$ cat src/rtl/rtc_pkg.sv
// Shared constants, time record and hour-encoding helpers for the RTC core.
// Hours are stored canonically as 0..23; the helpers convert to and from the display encoding.
package rtc_pkg;

  localparam logic [5:0] SEC_MAX  = 6'd59;
  localparam logic [5:0] MIN_MAX  = 6'd59;
  localparam logic [4:0] HR24_MAX = 5'd23;
  localparam logic [4:0] HR12_MAX = 5'd12;

  typedef struct packed {
    logic [4:0] hour;
    logic [5:0] min;
    logic [5:0] sec;
  } rtc_time_t;

  // Returns {valid, canonical_hour}; 12 AM maps to 0 and 12 PM to 12.
  function automatic logic [5:0] to_canon_hour(input logic [4:0] h, input logic pm,
                                               input logic mode_24h);
    logic       ok;
    logic [4:0] hc;
    if (mode_24h) begin
      ok = (h <= HR24_MAX);
      hc = h;
    end else begin
      ok = (h != 5'd0) && (h <= HR12_MAX);
      if (h == HR12_MAX) hc = pm ? HR12_MAX : 5'd0;
      else               hc = pm ? h + HR12_MAX : h;
    end
    return {ok, hc};
  endfunction

  // Returns {display_hour, pm}.
  function automatic logic [5:0] to_disp_hour(input logic [4:0] h, input logic mode_24h);
    logic [4:0] m;
    if (mode_24h) return {h, 1'b0};
    m = (h >= HR12_MAX) ? h - HR12_MAX : h;
    if (m == 5'd0) m = HR12_MAX;
    return {m, (h >= HR12_MAX)};
  endfunction

endpackage

$ cat src/rtl/rtc_clock_core_prescaler.sv
// Second prescaler: counts 0..TICK_DIV-1 while enabled, ticks on the last count.
module rtc_prescaler #(
  parameter int TICK_DIV = 1
) (
  input  logic clk,
  input  logic rst,
  input  logic en,
  input  logic clr,
  output logic tick
);
  localparam int DIV_W = $clog2(TICK_DIV + 1);
  localparam logic [DIV_W-1:0] LAST = DIV_W'(TICK_DIV - 1);

  logic [DIV_W-1:0] cnt;

  assign tick = en && (cnt == LAST);

  always_ff @(posedge clk) begin
    if (rst || clr)  cnt <= '0;
    else if (tick)   cnt <= '0;
    else if (en)     cnt <= cnt + 1'b1;
  end
endmodule

$ cat src/rtl/rtc_clock_core.sv
// Real-time clock core: canonical 24h time, runtime 12h/24h display,
// validated time set and an armable alarm with a sticky pending flag.
module rtc_clock_core
  import rtc_pkg::*;
#(
  parameter int TICK_DIV = 1,
  parameter bit ALARM_EN = 1'b1
) (
  input  logic       clk,
  input  logic       rst,
  input  logic       en,
  input  logic       mode_24h,
  input  logic       set_valid,
  input  logic [4:0] set_hours,
  input  logic [5:0] set_minutes,
  input  logic [5:0] set_seconds,
  input  logic       set_pm,
  output logic       set_err,
  input  logic       alarm_wr,
  input  logic [4:0] alarm_hours,
  input  logic [5:0] alarm_minutes,
  input  logic       alarm_pm,
  input  logic       alarm_arm,
  input  logic       alarm_ack,
  output logic [4:0] hours,
  output logic [5:0] minutes,
  output logic [5:0] seconds,
  output logic       pm,
  output logic       sec_tick,
  output logic       alarm_fire,
  output logic       alarm_pending
);
  rtc_time_t  cur, nxt;
  logic       tick, adv;
  logic [5:0] set_hc;
  logic       set_ok, set_bad, alm_bad;

  rtc_prescaler #(.TICK_DIV(TICK_DIV)) u_presc (
    .clk (clk),
    .rst (rst),
    .en  (en),
    .clr (set_ok),
    .tick(tick)
  );

  always_comb begin
    set_hc  = to_canon_hour(set_hours, set_pm, mode_24h);
    set_ok  = set_valid && set_hc[5] && (set_minutes <= MIN_MAX) && (set_seconds <= SEC_MAX);
    set_bad = set_valid && !set_ok;
    // A valid set in the same cycle swallows the tick.
    adv     = tick && !set_ok;
  end

  always_comb begin
    nxt = cur;
    if (cur.sec == SEC_MAX) begin
      nxt.sec = '0;
      if (cur.min == MIN_MAX) begin
        nxt.min  = '0;
        nxt.hour = (cur.hour == HR24_MAX) ? 5'd0 : cur.hour + 5'd1;
      end else begin
        nxt.min = cur.min + 6'd1;
      end
    end else begin
      nxt.sec = cur.sec + 6'd1;
    end
  end

  always_ff @(posedge clk) begin
    if (rst) begin
      cur      <= '0;
      sec_tick <= 1'b0;
      set_err  <= 1'b0;
    end else begin
      if (set_ok)   cur <= '{hour: set_hc[4:0], min: set_minutes, sec: set_seconds};
      else if (adv) cur <= nxt;
      sec_tick <= adv;
      set_err  <= set_bad || alm_bad;
    end
  end

  assign {hours, pm} = to_disp_hour(cur.hour, mode_24h);
  assign minutes     = cur.min;
  assign seconds     = cur.sec;

  if (ALARM_EN) begin : g_alarm
    logic [4:0] alm_h;
    logic [5:0] alm_m;
    logic [5:0] alm_hc;
    logic       alm_ok, match;

    always_comb begin
      alm_hc  = to_canon_hour(alarm_hours, alarm_pm, mode_24h);
      alm_ok  = alarm_wr && alm_hc[5] && (alarm_minutes <= MIN_MAX);
      alm_bad = alarm_wr && !alm_ok;
      match   = adv && alarm_arm && (nxt.hour == alm_h) && (nxt.min == alm_m) && (nxt.sec == 6'd0);
    end

    always_ff @(posedge clk) begin
      if (rst) begin
        alm_h         <= '0;
        alm_m         <= '0;
        alarm_fire    <= 1'b0;
        alarm_pending <= 1'b0;
      end else begin
        if (alm_ok) begin
          alm_h <= alm_hc[4:0];
          alm_m <= alarm_minutes;
        end
        alarm_fire <= match;
        // An ack overlapping a fire (match cycle or pulse cycle) loses to it.
        alarm_pending <= match || alarm_fire || (alarm_pending && !alarm_ack);
      end
    end
  end else begin : g_no_alarm
    assign alm_bad       = 1'b0;
    assign alarm_fire    = 1'b0;
    assign alarm_pending = 1'b0;
  end
endmodule

$ cat config.mk
export PLATFORM = asap7
export DESIGN_NAME = rtc_clock_core
export DESIGN_NICKNAME = d
export VERILOG_FILES = /design/src/rtl/rtc_pkg.sv /design/src/rtl/rtc_clock_core_prescaler.sv /design/src/rtl/rtc_clock_core.sv
export SDC_FILE = /design/constraint.sdc
export NUM_CORES = 1
export LEC_CHECK = 0
export BUFFER_PORTS_ARGS = -buffer_cell BUFx3_ASAP7_75t_R
export CELL_PAD_IN_SITES_DETAIL_PLACEMENT = 2
export CELL_PAD_IN_SITES_GLOBAL_PLACEMENT = 2
export CORE_ASPECT_RATIO = 1.5
export CORE_MARGIN = 1.5
export CORE_UTILIZATION = 30
export CORNER = WC
export DETAILED_ROUTE_END_ITERATION = 6
export HOLD_SLACK_MARGIN = 2.0
export PLACE_DENSITY_LB_ADDON = 0.25
export SYNTH_ARGS = -nofsm -noshare
export SYNTH_HDL_FRONTEND = slang
export SYNTH_SLANG_ARGS = --single-unit
$ cat constraint.sdc
# times in ps, capacitances in fF
create_clock -name clk -period 1330 [get_ports clk]
set_clock_uncertainty 10 [all_clocks]
set_input_delay 266 -clock clk [delete_from_list [all_inputs] [get_ports clk]]
set_output_delay 266 -clock clk [all_outputs]
set_load 0.5 [all_outputs]
**Yosys cells after proc, flatten, opt, wreduce, memory -nomap -nowiden**

Index checks and enable logic that the tools add are counted.

- Flip-flop bits (word level): 33
- Input port bits: 38
- Word-level logic and storage cells: 84

- $add $sub $neg: 7
- Order comparisons: 8
- Eq/ne operators: 7
- Muxes and demuxes: 22
- Bitwise operators: 1
- Reduce and logical (&&, ||, !) cells: 29

Operator list:

| operator | count |
|---|---|
| 5-bit 2-to-1 mux | 10 |
| 17-bit 2-to-1 mux | 2 |
| 6-bit 2-to-1 mux | 4 |
| 6-bit less-or-equal comparator, second input constant | 3 |
| 1-bit logical AND | 16 |
| 6-bit by 1-bit adder with 6-bit output, second input constant | 2 |
| 6-bit == test, second input constant | 2 |
| 11-bit 2-to-1 mux | 1 |
| 5-bit by 4-bit adder with 5-bit output, second input constant | 2 |
| 5-bit by 4-bit == test with 1-bit output, second input constant | 2 |
| 5-bit by 4-bit less-or-equal comparator with 1-bit output, second input constant | 2 |
| 5-bit less-or-equal comparator, second input constant | 2 |
| 5-bit nonzero test | 2 |
| 4-bit 2-to-1 mux | 2 |
| 6-bit == test | 1 |
| 6-bit logical NOT | 1 |
| 5-bit by 1-bit adder with 5-bit output, second input constant | 1 |
| 5-bit == test | 1 |
| 5-bit == test, second input constant | 1 |
| 5-bit by 4-bit >= comparator with 1-bit output, second input constant | 1 |
| 5-bit logical NOT | 1 |
| 5-bit by 4-bit subtractor with 5-bit output, second input constant | 1 |
| 1-bit logical OR | 4 |
| 1-bit logical NOT | 3 |
| 5 further kinds | 7 |

**Longest topological paths before layout**

Gate-level depths: netlist (run 1).

- Depth in word-level cells: 14
- Depth in mapped cells: 9

**Modules after synthesis**

From an unflattened synthesis (run 1), not the netlist that was laid out.

- Cells, all modules: 372
- Area total of the unflattened synthesis: 41.553 µm²

By module, submodules not included:

| module | times used | cells each | area each (µm²) | seq. area each (µm²) |
|---|---|---|---|---|
| rtc_clock_core | 1 | 368 | 41.014 | 9.331 |
| rtc_prescaler | 1 | 4 | 0.539 | 0.292 |

**Worst setup path after synthesis (run 1)**

OpenSTA, ideal clock, no wires.

- Path type: in2out
- Start point: in mode_24h
- End point: out hours[3]
- Arrival: 389.8 ps
- Slack: 664.2 ps
- Cell stages on the path: 3
- Buffers on the path: 1
- Path through: BUFx2 > OA21x2 > AO221x1

- Longest elaborated chain between the ends: 2

RTL lines:

| item | RTL line | source |
|---|---|---|
| from (decl) | rtc_clock_core.sv:12 | `input logic mode_24h,` |
| 1-bit 2-to-1 mux | rtc_pkg.sv:35 | `if (mode_24h) return {h, 1'b0};` |
| 6-bit 2-to-1 mux | rtc_pkg.sv:36 | `m = (h >= HR12_MAX) ? h - HR12_MAX : h;` |
| to (decl) | rtc_clock_core.sv:25 | `output logic [4:0] hours,` |

Every way passes these cells.

**Worst setup path after layout (run 1)**

- Start point: in mode_24h
- End point: out hours[2]

Same word-level chain as after synthesis.

==> results of run 1 <==
[layout by cell type, fill, tap and decap left out, types with 2 or more instances in the layout]
cell	instances
BUFx2	3
AND4x2	2
OA222x2	2
INVx1	39
AND2x2	15
OR4x2	5
XNOR2x2	13
OR3x1	13
AND4x1	7
OR5x2	2
BUFx4	5
OR5x1	5
AOI21x1	5
OAI22x1	3
BUFx3	59
OR4x1	12
INVx2	2
AO221x1	2
AO21x1	20
XNOR2x1	2
OA21x2	15
OR2x2	5
NOR2x2	2
OA211x2	27
AND3x1	10
OAI21x1	7
AOI211x1	4
DFFHQNx1	33
NOR2x1	16
NAND2x1	24
[layout make-up]
| cell class | count | area (µm²) |
|---|---|---|
| Fill cell | 804 | 83.8 |
| Multi-Input combinational cell | 227 | 24.5 |
| Sequential cell | 33 | 9.62 |
| Timing Repair Buffer | 61 | 5.31 |
| Tap cell | 102 | 2.97 |
| Inverter | 41 | 1.82 |
| Clock buffer | 7 | 0.700 |
[synth_stat cells, types with 2 or more instances]
cell type and instances:
AO221x1 2, AOI211x1 4, INVx1 39, OR3x1 13, DFFHQNx1 33, BUFx3 3
OR4x2 5, OAI22x1 3, BUFx2 45, OR5x2 2, AND4x2 2, XNOR2x2 13
OA21x2 15, OR5x1 5, OR4x1 12, AND2x2 15, AOI21x1 5, NOR2x1 16
INVx2 2, OA222x2 2, AND4x1 7, OA211x2 27, AND3x1 10, AO21x1 20
BUFx4f 2, NOR2x2 2, XNOR2x1 2, NAND2x1 24, OAI21x1 7, OR2x2 5
[flip-flops by register name, summed over array words and instances (netlist names)]
signal / flops
g_alarm.alm_h: 5
seconds: 6
sec_tick: 1
minutes: 6
alarm_pending: 1
g_alarm.alm_m: 6
u_presc.cnt: 1
cur: 5
set_err: 1
alarm_fire: 1
[kinds of logic after synthesis]
group | synth area share [%]
AO/OA/AOI/OAI | 25.8
XOR/XNOR | 6.54
AND/OR/NAND/NOR | 29.3
buffers and inverters | 14.1
flip-flops | 24.3
[report_power, final]
part / switching, W / internal, W / total (W)
registers: 0.00000275 / 0.0000254 / 0.0000283
clock network: 0.00000797 / 0.00000695 / 0.0000149
logic: 0.00000845 / 0.0000116 / 0.0000205
[layer usage]
layer / GRT usage, % / share of wire, %
M3: 14.5 / 56
M5: 2.41 / 5.4
M4: 1.20 / 3.8
M7: 0 / 0
M6: 0 / 0
M2: 10.7 / 34
[through the flow]
stage / std cells / power, W / setup WS (ps) / hold WS [ps]
CTS: 471 / 0.0000642 / 565 / 90.5
global placement: 464 / 0.0000497 / 566 / 87.6
detailed placement: 464 / 0.0000499 / 566 / 90.1
finish: 471 / 0.0000637 / 567 / 90.3
floorplan: 351 / 0.0000455 / 664 / 86.0
global route: 471 / 0.0000660 / 558 / 97.2
[worst reg2reg max path, delay by kind of cell (launching register included)]
family                    cells  stage delay (ps)
DFF                           1              114
AOI/OAI and AO/OA             1               35
and+or+nand+nor               5              389
xor gates and xnor gates      1               46
[worst paths after layout]
check	from	end	slack [ps]
max reg2reg	seconds[0]$_SDFFE_PP0P_	alarm_fire$_SDFF_PP0_	717
min reg2reg	u_presc.cnt$_SDFFE_PP0P_	u_presc.cnt$_SDFFE_PP0P_	90
min	u_presc.cnt$_SDFFE_PP0P_	u_presc.cnt$_SDFFE_PP0P_	90
max	mode_24h	hours[2]	567
==> metrics.yaml, run 1 <==
nNetsFinal: 407
syn_nets: 389
cts_tree: "done"
yosysSeqAreaShare_pct: 24.3
cts_made_buffers: 5
crit_cells: 5
crit_path_max_incr_delay_ps: 71
tightest_slew_ps: 232
die_y_um: 17.1
yosysTopAreaCell: "DFFHQNx1"
cts_hold_buf: 0
placed_cell_area_um2: 44.2
path_cells: "BUFx3, INVx1, OA211x2, AO21x1, BUFx3"
htree_levels: 2
postSynth.asyncResetShare_pct: 0
vias_per_cell: 6.46
insertion_delay_ps: 80
vias: 3041
wl_m2_um: 358
syn_inst: 351
r2r_cells: 7
grt_pass1_vias: 3227
stdcell_area_um2: 44.9
cts_sinks: 33
syn_area_per_cell_um2: 0.113
relSlewSlack_pct: 27.4
cp-end-kind: "primary output"
port-buffer-count: 59
antenna_left: 0
clockBufferDepth: 2
cts.repair.resized: 0
row_count: 51
grt.overflow.total: 0
synth_cell_types: 39
ys.flop_type: "DFFHQNx1"
ys_ff_latch: 33
dieArea_um2: 212
crit_slowest_cell: "OA211x2"
wl_m4_um: 40
hold_path_class: "flop to flop"
core_area_um2: 129
wirelength_mm: 1.04
io_pins: 60
crit_path_max_fanout: 13
crit_top_cell: "BUFx3"
synth.area.top_cells: "DFFHQNx1, BUFx2, OA211x2, NAND2x1, XNOR2x2"
path_delay_family: "buffers and inverters"
min_period_ps: 763
synth_top_area_share_pct: 24.3
utilization_pct: 34.9
min_period_over_period_pct: 57.3
setup_tns_ps: 0
status: "completed"
area_growth_pct: 13.1
cts_setup_buffers: 0
gp_congestion: 0.543
max-vdd-ir-drop_v: 0.000398
holdPathStages: 2
fp.dieW_um: 12.4
fmax_mhz: 1310
worstPathBufferInverterCount: 3
finalHoldViolations: 0
maxCapViolations: 0
crit_type: "primary input to primary output"
grt_usage_pct: 6.04
start_util_pct: 30.8
wl_m3_um: 583
first_iter_violations: 67
yosysWarnings: 1
cp.arrival_ps: 487
critPathLaunchType: "primary input"
grt_max_degree: 27
leakagePower_nw: 533
p_per_area_nw_per_um2: 1420
drc_errors: 0
root_buffer: "BUFx4"
hpwl_um: 822
path_clk_slew_ps: 31
drive_gt1_share_pct: 44.4
grt_pass1_wl_mm: 1.62
finalMaxSlewViolations: 0
synthesis.area_um2: 39.7
required_ps: 1054
antenna_cells: 0
rsz0062_at_grt: "no"
firstDrtPassIters: 2
finalSetupViolCount: 0
wl_per_cell_um: 2.21
No activity file was read; power rests on OpenSTA's default activity.
==> run 2: changes to the inputs <==
==> constraint.sdc (replaced) <==
# times in ps, capacitances in fF
create_clock -name clk -period 640 [get_ports clk]
set_clock_uncertainty 10 [all_clocks]
set_input_delay 128 -clock clk [delete_from_list [all_inputs] [get_ports clk]]
set_output_delay 128 -clock clk [all_outputs]
set_load 0.5 [all_outputs]
==> run 2 against run 1 <==
  * Routed wire length increased by 1.2%
  * Register-to-register slack lost 660 ps
  * Flip-flop and latch count stayed put
  * Total power grew 110%
  * Worst setup slack worse by 510 ps
  * Combinational power is 110% higher
  * Largest power group unchanged
  * Highest routed layer unchanged
==> metrics.yaml, run 2 (same netlist as run 1, synthesis figures left out) <==
status: "completed"
required_ps: 690  # -364 ps
crit_path_max_fanout: 7  # -6
relSlewSlack_pct: 41.0  # +14 points
die_y_um: 17.1  # unchanged
vias_per_cell: 6.50  # +0.66%
worstPathBufferInverterCount: 0  # -3
p_per_area_nw_per_um2: 2910  # +100%
leakagePower_nw: 542  # +1.8%
row_count: 51  # unchanged
hpwl_um: 844  # +2.7%
layoutNonFillerInstCount: 479  # +1.7%
min_period_ps: 585
firstDrtPassIters: 2  # unchanged
rsz0062_at_grt: "no"
fp.dieW_um: 12.4  # unchanged
tightest_slew_ps: 189  # -43.3 ps
wl_per_cell_um: 2.19  # -0.53%
wirelength_mm: 1.05  # +1.2%
cts_hold_buf: 0  # unchanged
finalMaxSlewViolations: 0  # unchanged
root_buffer: "BUFx4"
maxCapViolations: 0  # unchanged
core_area_um2: 129  # unchanged
grt_max_degree: 25  # -7.4%
grt.overflow.total: 0  # unchanged
antenna_left: 0  # unchanged
port-buffer-count: 59  # unchanged
path_delay_family: "simple AND/OR/NAND/NOR gates"
finalHoldViolations: 0  # unchanged
crit_path_max_incr_delay_ps: 104  # +32 ps
cts_setup_buffers: 0  # unchanged
final_cell_mix: "BUFx3, INVx1, DFFHQNx1, OA211x2, NAND2x1"
cp.arrival_ps: 635  # +148 ps
setup_ws_ps: 55.3  # -512 ps
grt_pass1_vias: 3231  # +0.12%
insertion_delay_ps: 80  # about the same
min_period_over_period_pct: 91.4
cts_sinks: 33  # unchanged
vias: 3113  # +2.4%
cts.repair.resized: 0  # unchanged
grt_pass1_wl_mm: 1.64  # +1.2%
dp.cells: 472  # +1.7%
drc_errors: 0  # unchanged
cp-end-kind: "flop"
nNetsFinal: 415  # +2.0%
path_clk_slew_ps: 32  # about the same
antenna_cells: 0  # unchanged
grt_usage_pct: 6.11  # +0.070 points
fmax_mhz: 1710
critPathLaunchType: "flop"
utilization_pct: 35.4  # +0.46 points
dieArea_um2: 212  # unchanged
area_growth_pct: 14.6
io_pins: 60  # unchanged
hold_path_class: "primary input to flop"
gp_congestion: 0.533  # -1.9%
crit_slowest_cell: "DFFHQNx1"
cts_made_buffers: 5  # unchanged
crit_type: "flop to flop"
setup_tns_ps: 0  # unchanged
final_common_cell: "BUFx3"
drive_gt1_share_pct: 45.6  # +1.2 points
first_iter_violations: 49  # -27%
finalSetupViolCount: 0  # unchanged
htree_levels: 2  # unchanged
clockBufferDepth: 2  # unchanged
start_util_pct: 30.8  # unchanged
path_cells: "OR4x1, OR3x2, OR5x2, XNOR2x2, AND2x2, AND4x2, AND3x2"
cts_tree: "done"
power_w: 0.000132  # +110%
max-vdd-ir-drop_v: 0.000665  # +67%
dp_slack_ps: 58.3  # -507 ps
[run 2: worst reg2reg max path, delay by kind of cell (launching register included)]
family	cells	stage delay [ps]
xor gates and xnor gates	1	49
DFF	1	104
and+or+nand+nor	6	403
[run 2: path summary, 6_finish.rpt]
kind	end	depth (start not counted)	start	slack [ps]
worst min register to register	u_presc.cnt$_SDFFE_PP0P_	2	u_presc.cnt$_SDFFE_PP0P_	90
worst max register to register	alarm_fire$_SDFF_PP0_	7	seconds[3]$_SDFFE_PP0P_	55
worst max-delay path	alarm_fire$_SDFF_PP0_	7	seconds[3]$_SDFFE_PP0P_	55
worst min-delay path	seconds[0]$_SDFFE_PP0P_	3	set_seconds[0]	64
[run 2: metrics by stage]
stage | hold slack [ps] | instance area (µm²)
after floorplan | 86.0 | 39.7
after global placement | 88.0 | 44.8
after detailed placement | 91.9 | 44.8
after CTS | 63.1 | 45.5
after global routing | 61.4 | 45.5
final | 64.0 | 45.5
[run 2: area by class of cell]
| cell class | count | area, µm² |
|---|---|---|
| Fill cell | 803 | 83.2 |
| Sequential cell | 33 | 9.62 |
| Timing Repair Buffer | 69 | 5.90 |
| Multi-Input combinational cell | 227 | 24.5 |
| Clock buffer | 7 | 0.700 |
| Tap cell | 102 | 2.97 |
| Inverter | 41 | 1.82 |
[run 2: per-layer routing]
metal,vias to the layer above,global-route usage (%),part of all wire (%),wire length [µm]
M3,100,14.4,55,581
M1,1246,-,-,-
M4,41,1.46,4.0,42
M7,-,0,0,0
M6,0,0,0,0
M5,0,2.45,5.3,56
M2,1726,10.9,35,371
[run 2: power by group]
part           internal (W)  switching (W)
clock network     0.0000144      0.0000159
registers         0.0000529     0.00000504
logic             0.0000248      0.0000186
==> run 3: changes to the inputs <==
--- a/config.mk
+++ b/config.mk
@@ -9,12 +9,13 @@
 export CELL_PAD_IN_SITES_DETAIL_PLACEMENT = 2
 export CELL_PAD_IN_SITES_GLOBAL_PLACEMENT = 2
 export CORE_ASPECT_RATIO = 1.5
-export CORE_MARGIN = 1.5
+export CORE_MARGIN = 2
 export CORE_UTILIZATION = 30
 export CORNER = WC
+export CTS_BUF_LIST = BUFx8_ASAP7_75t_R
 export DETAILED_ROUTE_END_ITERATION = 6
 export HOLD_SLACK_MARGIN = 2.0
-export PLACE_DENSITY_LB_ADDON = 0.25
+export PLACE_DENSITY = 0.73
 export SYNTH_ARGS = -nofsm -noshare
 export SYNTH_HDL_FRONTEND = slang
 export SYNTH_SLANG_ARGS = --single-unit
==> run 3 against run 2 <==
  * Via count fell by 1.1%
  * Register-to-register slack lost 3 ps
  * Sequential power about the same
  * Routed wire length grew 4.7%
  * Die area up 14%
  * Worst setup slack worse by 2.9 ps
  * Sequential share of layout area is 0.14 points lower
  * Cell count down 0.42%
  * Cell area up 0.67%
  * Global-route usage is 0.55 points lower
  * Largest power group unchanged
  * Highest routed layer unchanged
==> metrics.yaml, run 3 (same netlist as run 1, synthesis figures left out) <==
cp.arrival_ps: 626  # -9 ps
multi_input_area_um2: 24.5  # unchanged
seq_area_um2: 9.62  # unchanged
crit_type: "flop to flop"
fmax_mhz: 1700  # -0.50%
power_w: 0.000144  # +8.8%
drive_gt1_share_pct: 45.1  # -0.56 points
whs_ps: 81.3  # +17.2 ps
min_period_over_period_pct: 91.8  # +0.45 points
cp-end-kind: "flop"
cts_hold_buf: 0  # unchanged
finalMaxSlewViolations: 0  # unchanged
dieArea_um2: 242  # +14%
stdcell_area_um2: 45.8  # +0.67%
wl_per_cell_um: 2.31  # +5.1%
status: "completed"
antenna_cells: 0  # unchanged
die_y_um: 18.1  # +5.9%
p_per_area_nw_per_um2: 3140  # +8.1%
cts_setup_buffers: 0  # unchanged
grt_usage_pct: 5.56  # -0.55 points
maxCapViolations: 0  # unchanged
final_cell_mix: "BUFx3, INVx1, DFFHQNx1, OA211x2, NAND2x1"
crit_path_max_fanout: 8  # +1
antenna_left: 0  # unchanged
required_ps: 678  # -12 ps
fp.dieW_um: 13.4  # +8.1%
relSlewSlack_pct: 29.0  # -12 points
cts.repair.resized: 0  # unchanged
rsz0062_at_grt: "no"
path_clk_slew_ps: 21  # -10 ps
setup_tns_ps: 0  # unchanged
row_count: 51  # unchanged
cts_made_buffers: 5  # unchanged
grt_pass1_wl_mm: 1.71  # +4.5%
nFillCells: 804  # +0.12%
gp_congestion: 0.586  # +10%
port-buffer-count: 59  # unchanged
io_pins: 60  # unchanged
grt_pass1_vias: 3220  # -0.34%
hold_path_class: "primary input to flop"
vias: 3079  # -1.1%
nNetsFinal: 413  # -0.48%
vias_per_cell: 6.45  # -0.68%
critPathLaunchType: "flop"
leakagePower_nw: 550  # +1.5%
min_period_ps: 588  # +2.91 ps
drc_errors: 0  # unchanged
tightest_slew_ps: 227  # +38.3 ps
start_util_pct: 31.0  # +0.18 points
cts_sinks: 33  # unchanged
final_common_cell: "BUFx3"
grt_max_degree: 25  # unchanged
core_area_um2: 128  # -0.58%
finalHoldViolations: 0  # unchanged
htree_levels: 2  # unchanged
grt.overflow.total: 0  # unchanged
firstDrtPassIters: 4  # +2
clockBufferDepth: 2  # unchanged
insertion_delay_ps: 67  # -12 ps
first_iter_violations: 95  # +94%
area_growth_pct: 15.4
finalSetupViolCount: 0  # unchanged
root_buffer: "BUFx8"
cts_tree: "done"
max-vdd-ir-drop_v: 0.000748  # +13%
wirelength_mm: 1.10  # +4.7%
hpwl_um: 900  # +6.6%
placed_cell_area_um2: 44.7  # -0.20%
-- run 3: routing by layer --
| metal | global-route usage, % | wire length [µm] | part of all wire [%] | up-vias |
|---|---|---|---|---|
| M6 | 0 | 0 | 0 | 0 |
| M5 | 2.46 | 59 | 5.4 | 0 |
| M4 | 1.27 | 47 | 4.3 | 40 |
| M3 | 13.3 | 619 | 56 | 101 |
| M7 | 0 | 0 | 0 | - |
| M2 | 9.58 | 373 | 34 | 1694 |
| M1 | - | - | - | 1244 |
-- run 3: final cells by class --
type / count / area share, %
clock buffers: 6 / 2.29
multi-input cells: 227 / 53.4
repair buffers: 67 / 12.7
clock inverters: 1 / 0.0955
flip-flops and latches: 33 / 21.0
inverters: 41 / 3.98
well taps: 102 / 6.50
-- run 3: worst paths after layout --
path / start / to / slack [ps] / cells past startpoint
setup / recovery: seconds[3]$_SDFFE_PP0P_ / alarm_fire$_SDFF_PP0_ / 52 / 7
hold / removal: en / u_presc.cnt$_SDFFE_PP0P_ / 81 / 3
setup reg to reg: seconds[3]$_SDFFE_PP0P_ / alarm_fire$_SDFF_PP0_ / 52 / 7
hold reg to reg: u_presc.cnt$_SDFFE_PP0P_ / u_presc.cnt$_SDFFE_PP0P_ / 91 / 2
-- run 3: stage by stage --
stage / util, % / worst slack (ps) / cells
global placement: 34.9 / 60.1 / 470
detailed placement: 34.9 / 51.1 / 470
CTS: 35.8 / 54.5 / 477
finish: 35.8 / 52.4 / 477
global route: 35.8 / 40.4 / 477
floorplan: - / 71.8 / 351
-- run 3: where the power goes --
group	internal (W)	switching [W]	total, W
clock	0.0000251	0.0000164	0.0000415
sequential	0.0000531	0.00000499	0.0000582
combinational	0.0000248	0.0000188	0.0000440
total	0.000103	0.0000402	0.000144
-- run 3: worst max-delay path, cell delays in order (launching register included) --
cell	delay (ps)
DFFHQNx1	100
OR4x1	92
OR5x1	122
OR4x1	68
OA21x2	32
XNOR2x2	45
AND4x1	53
AND3x2	45
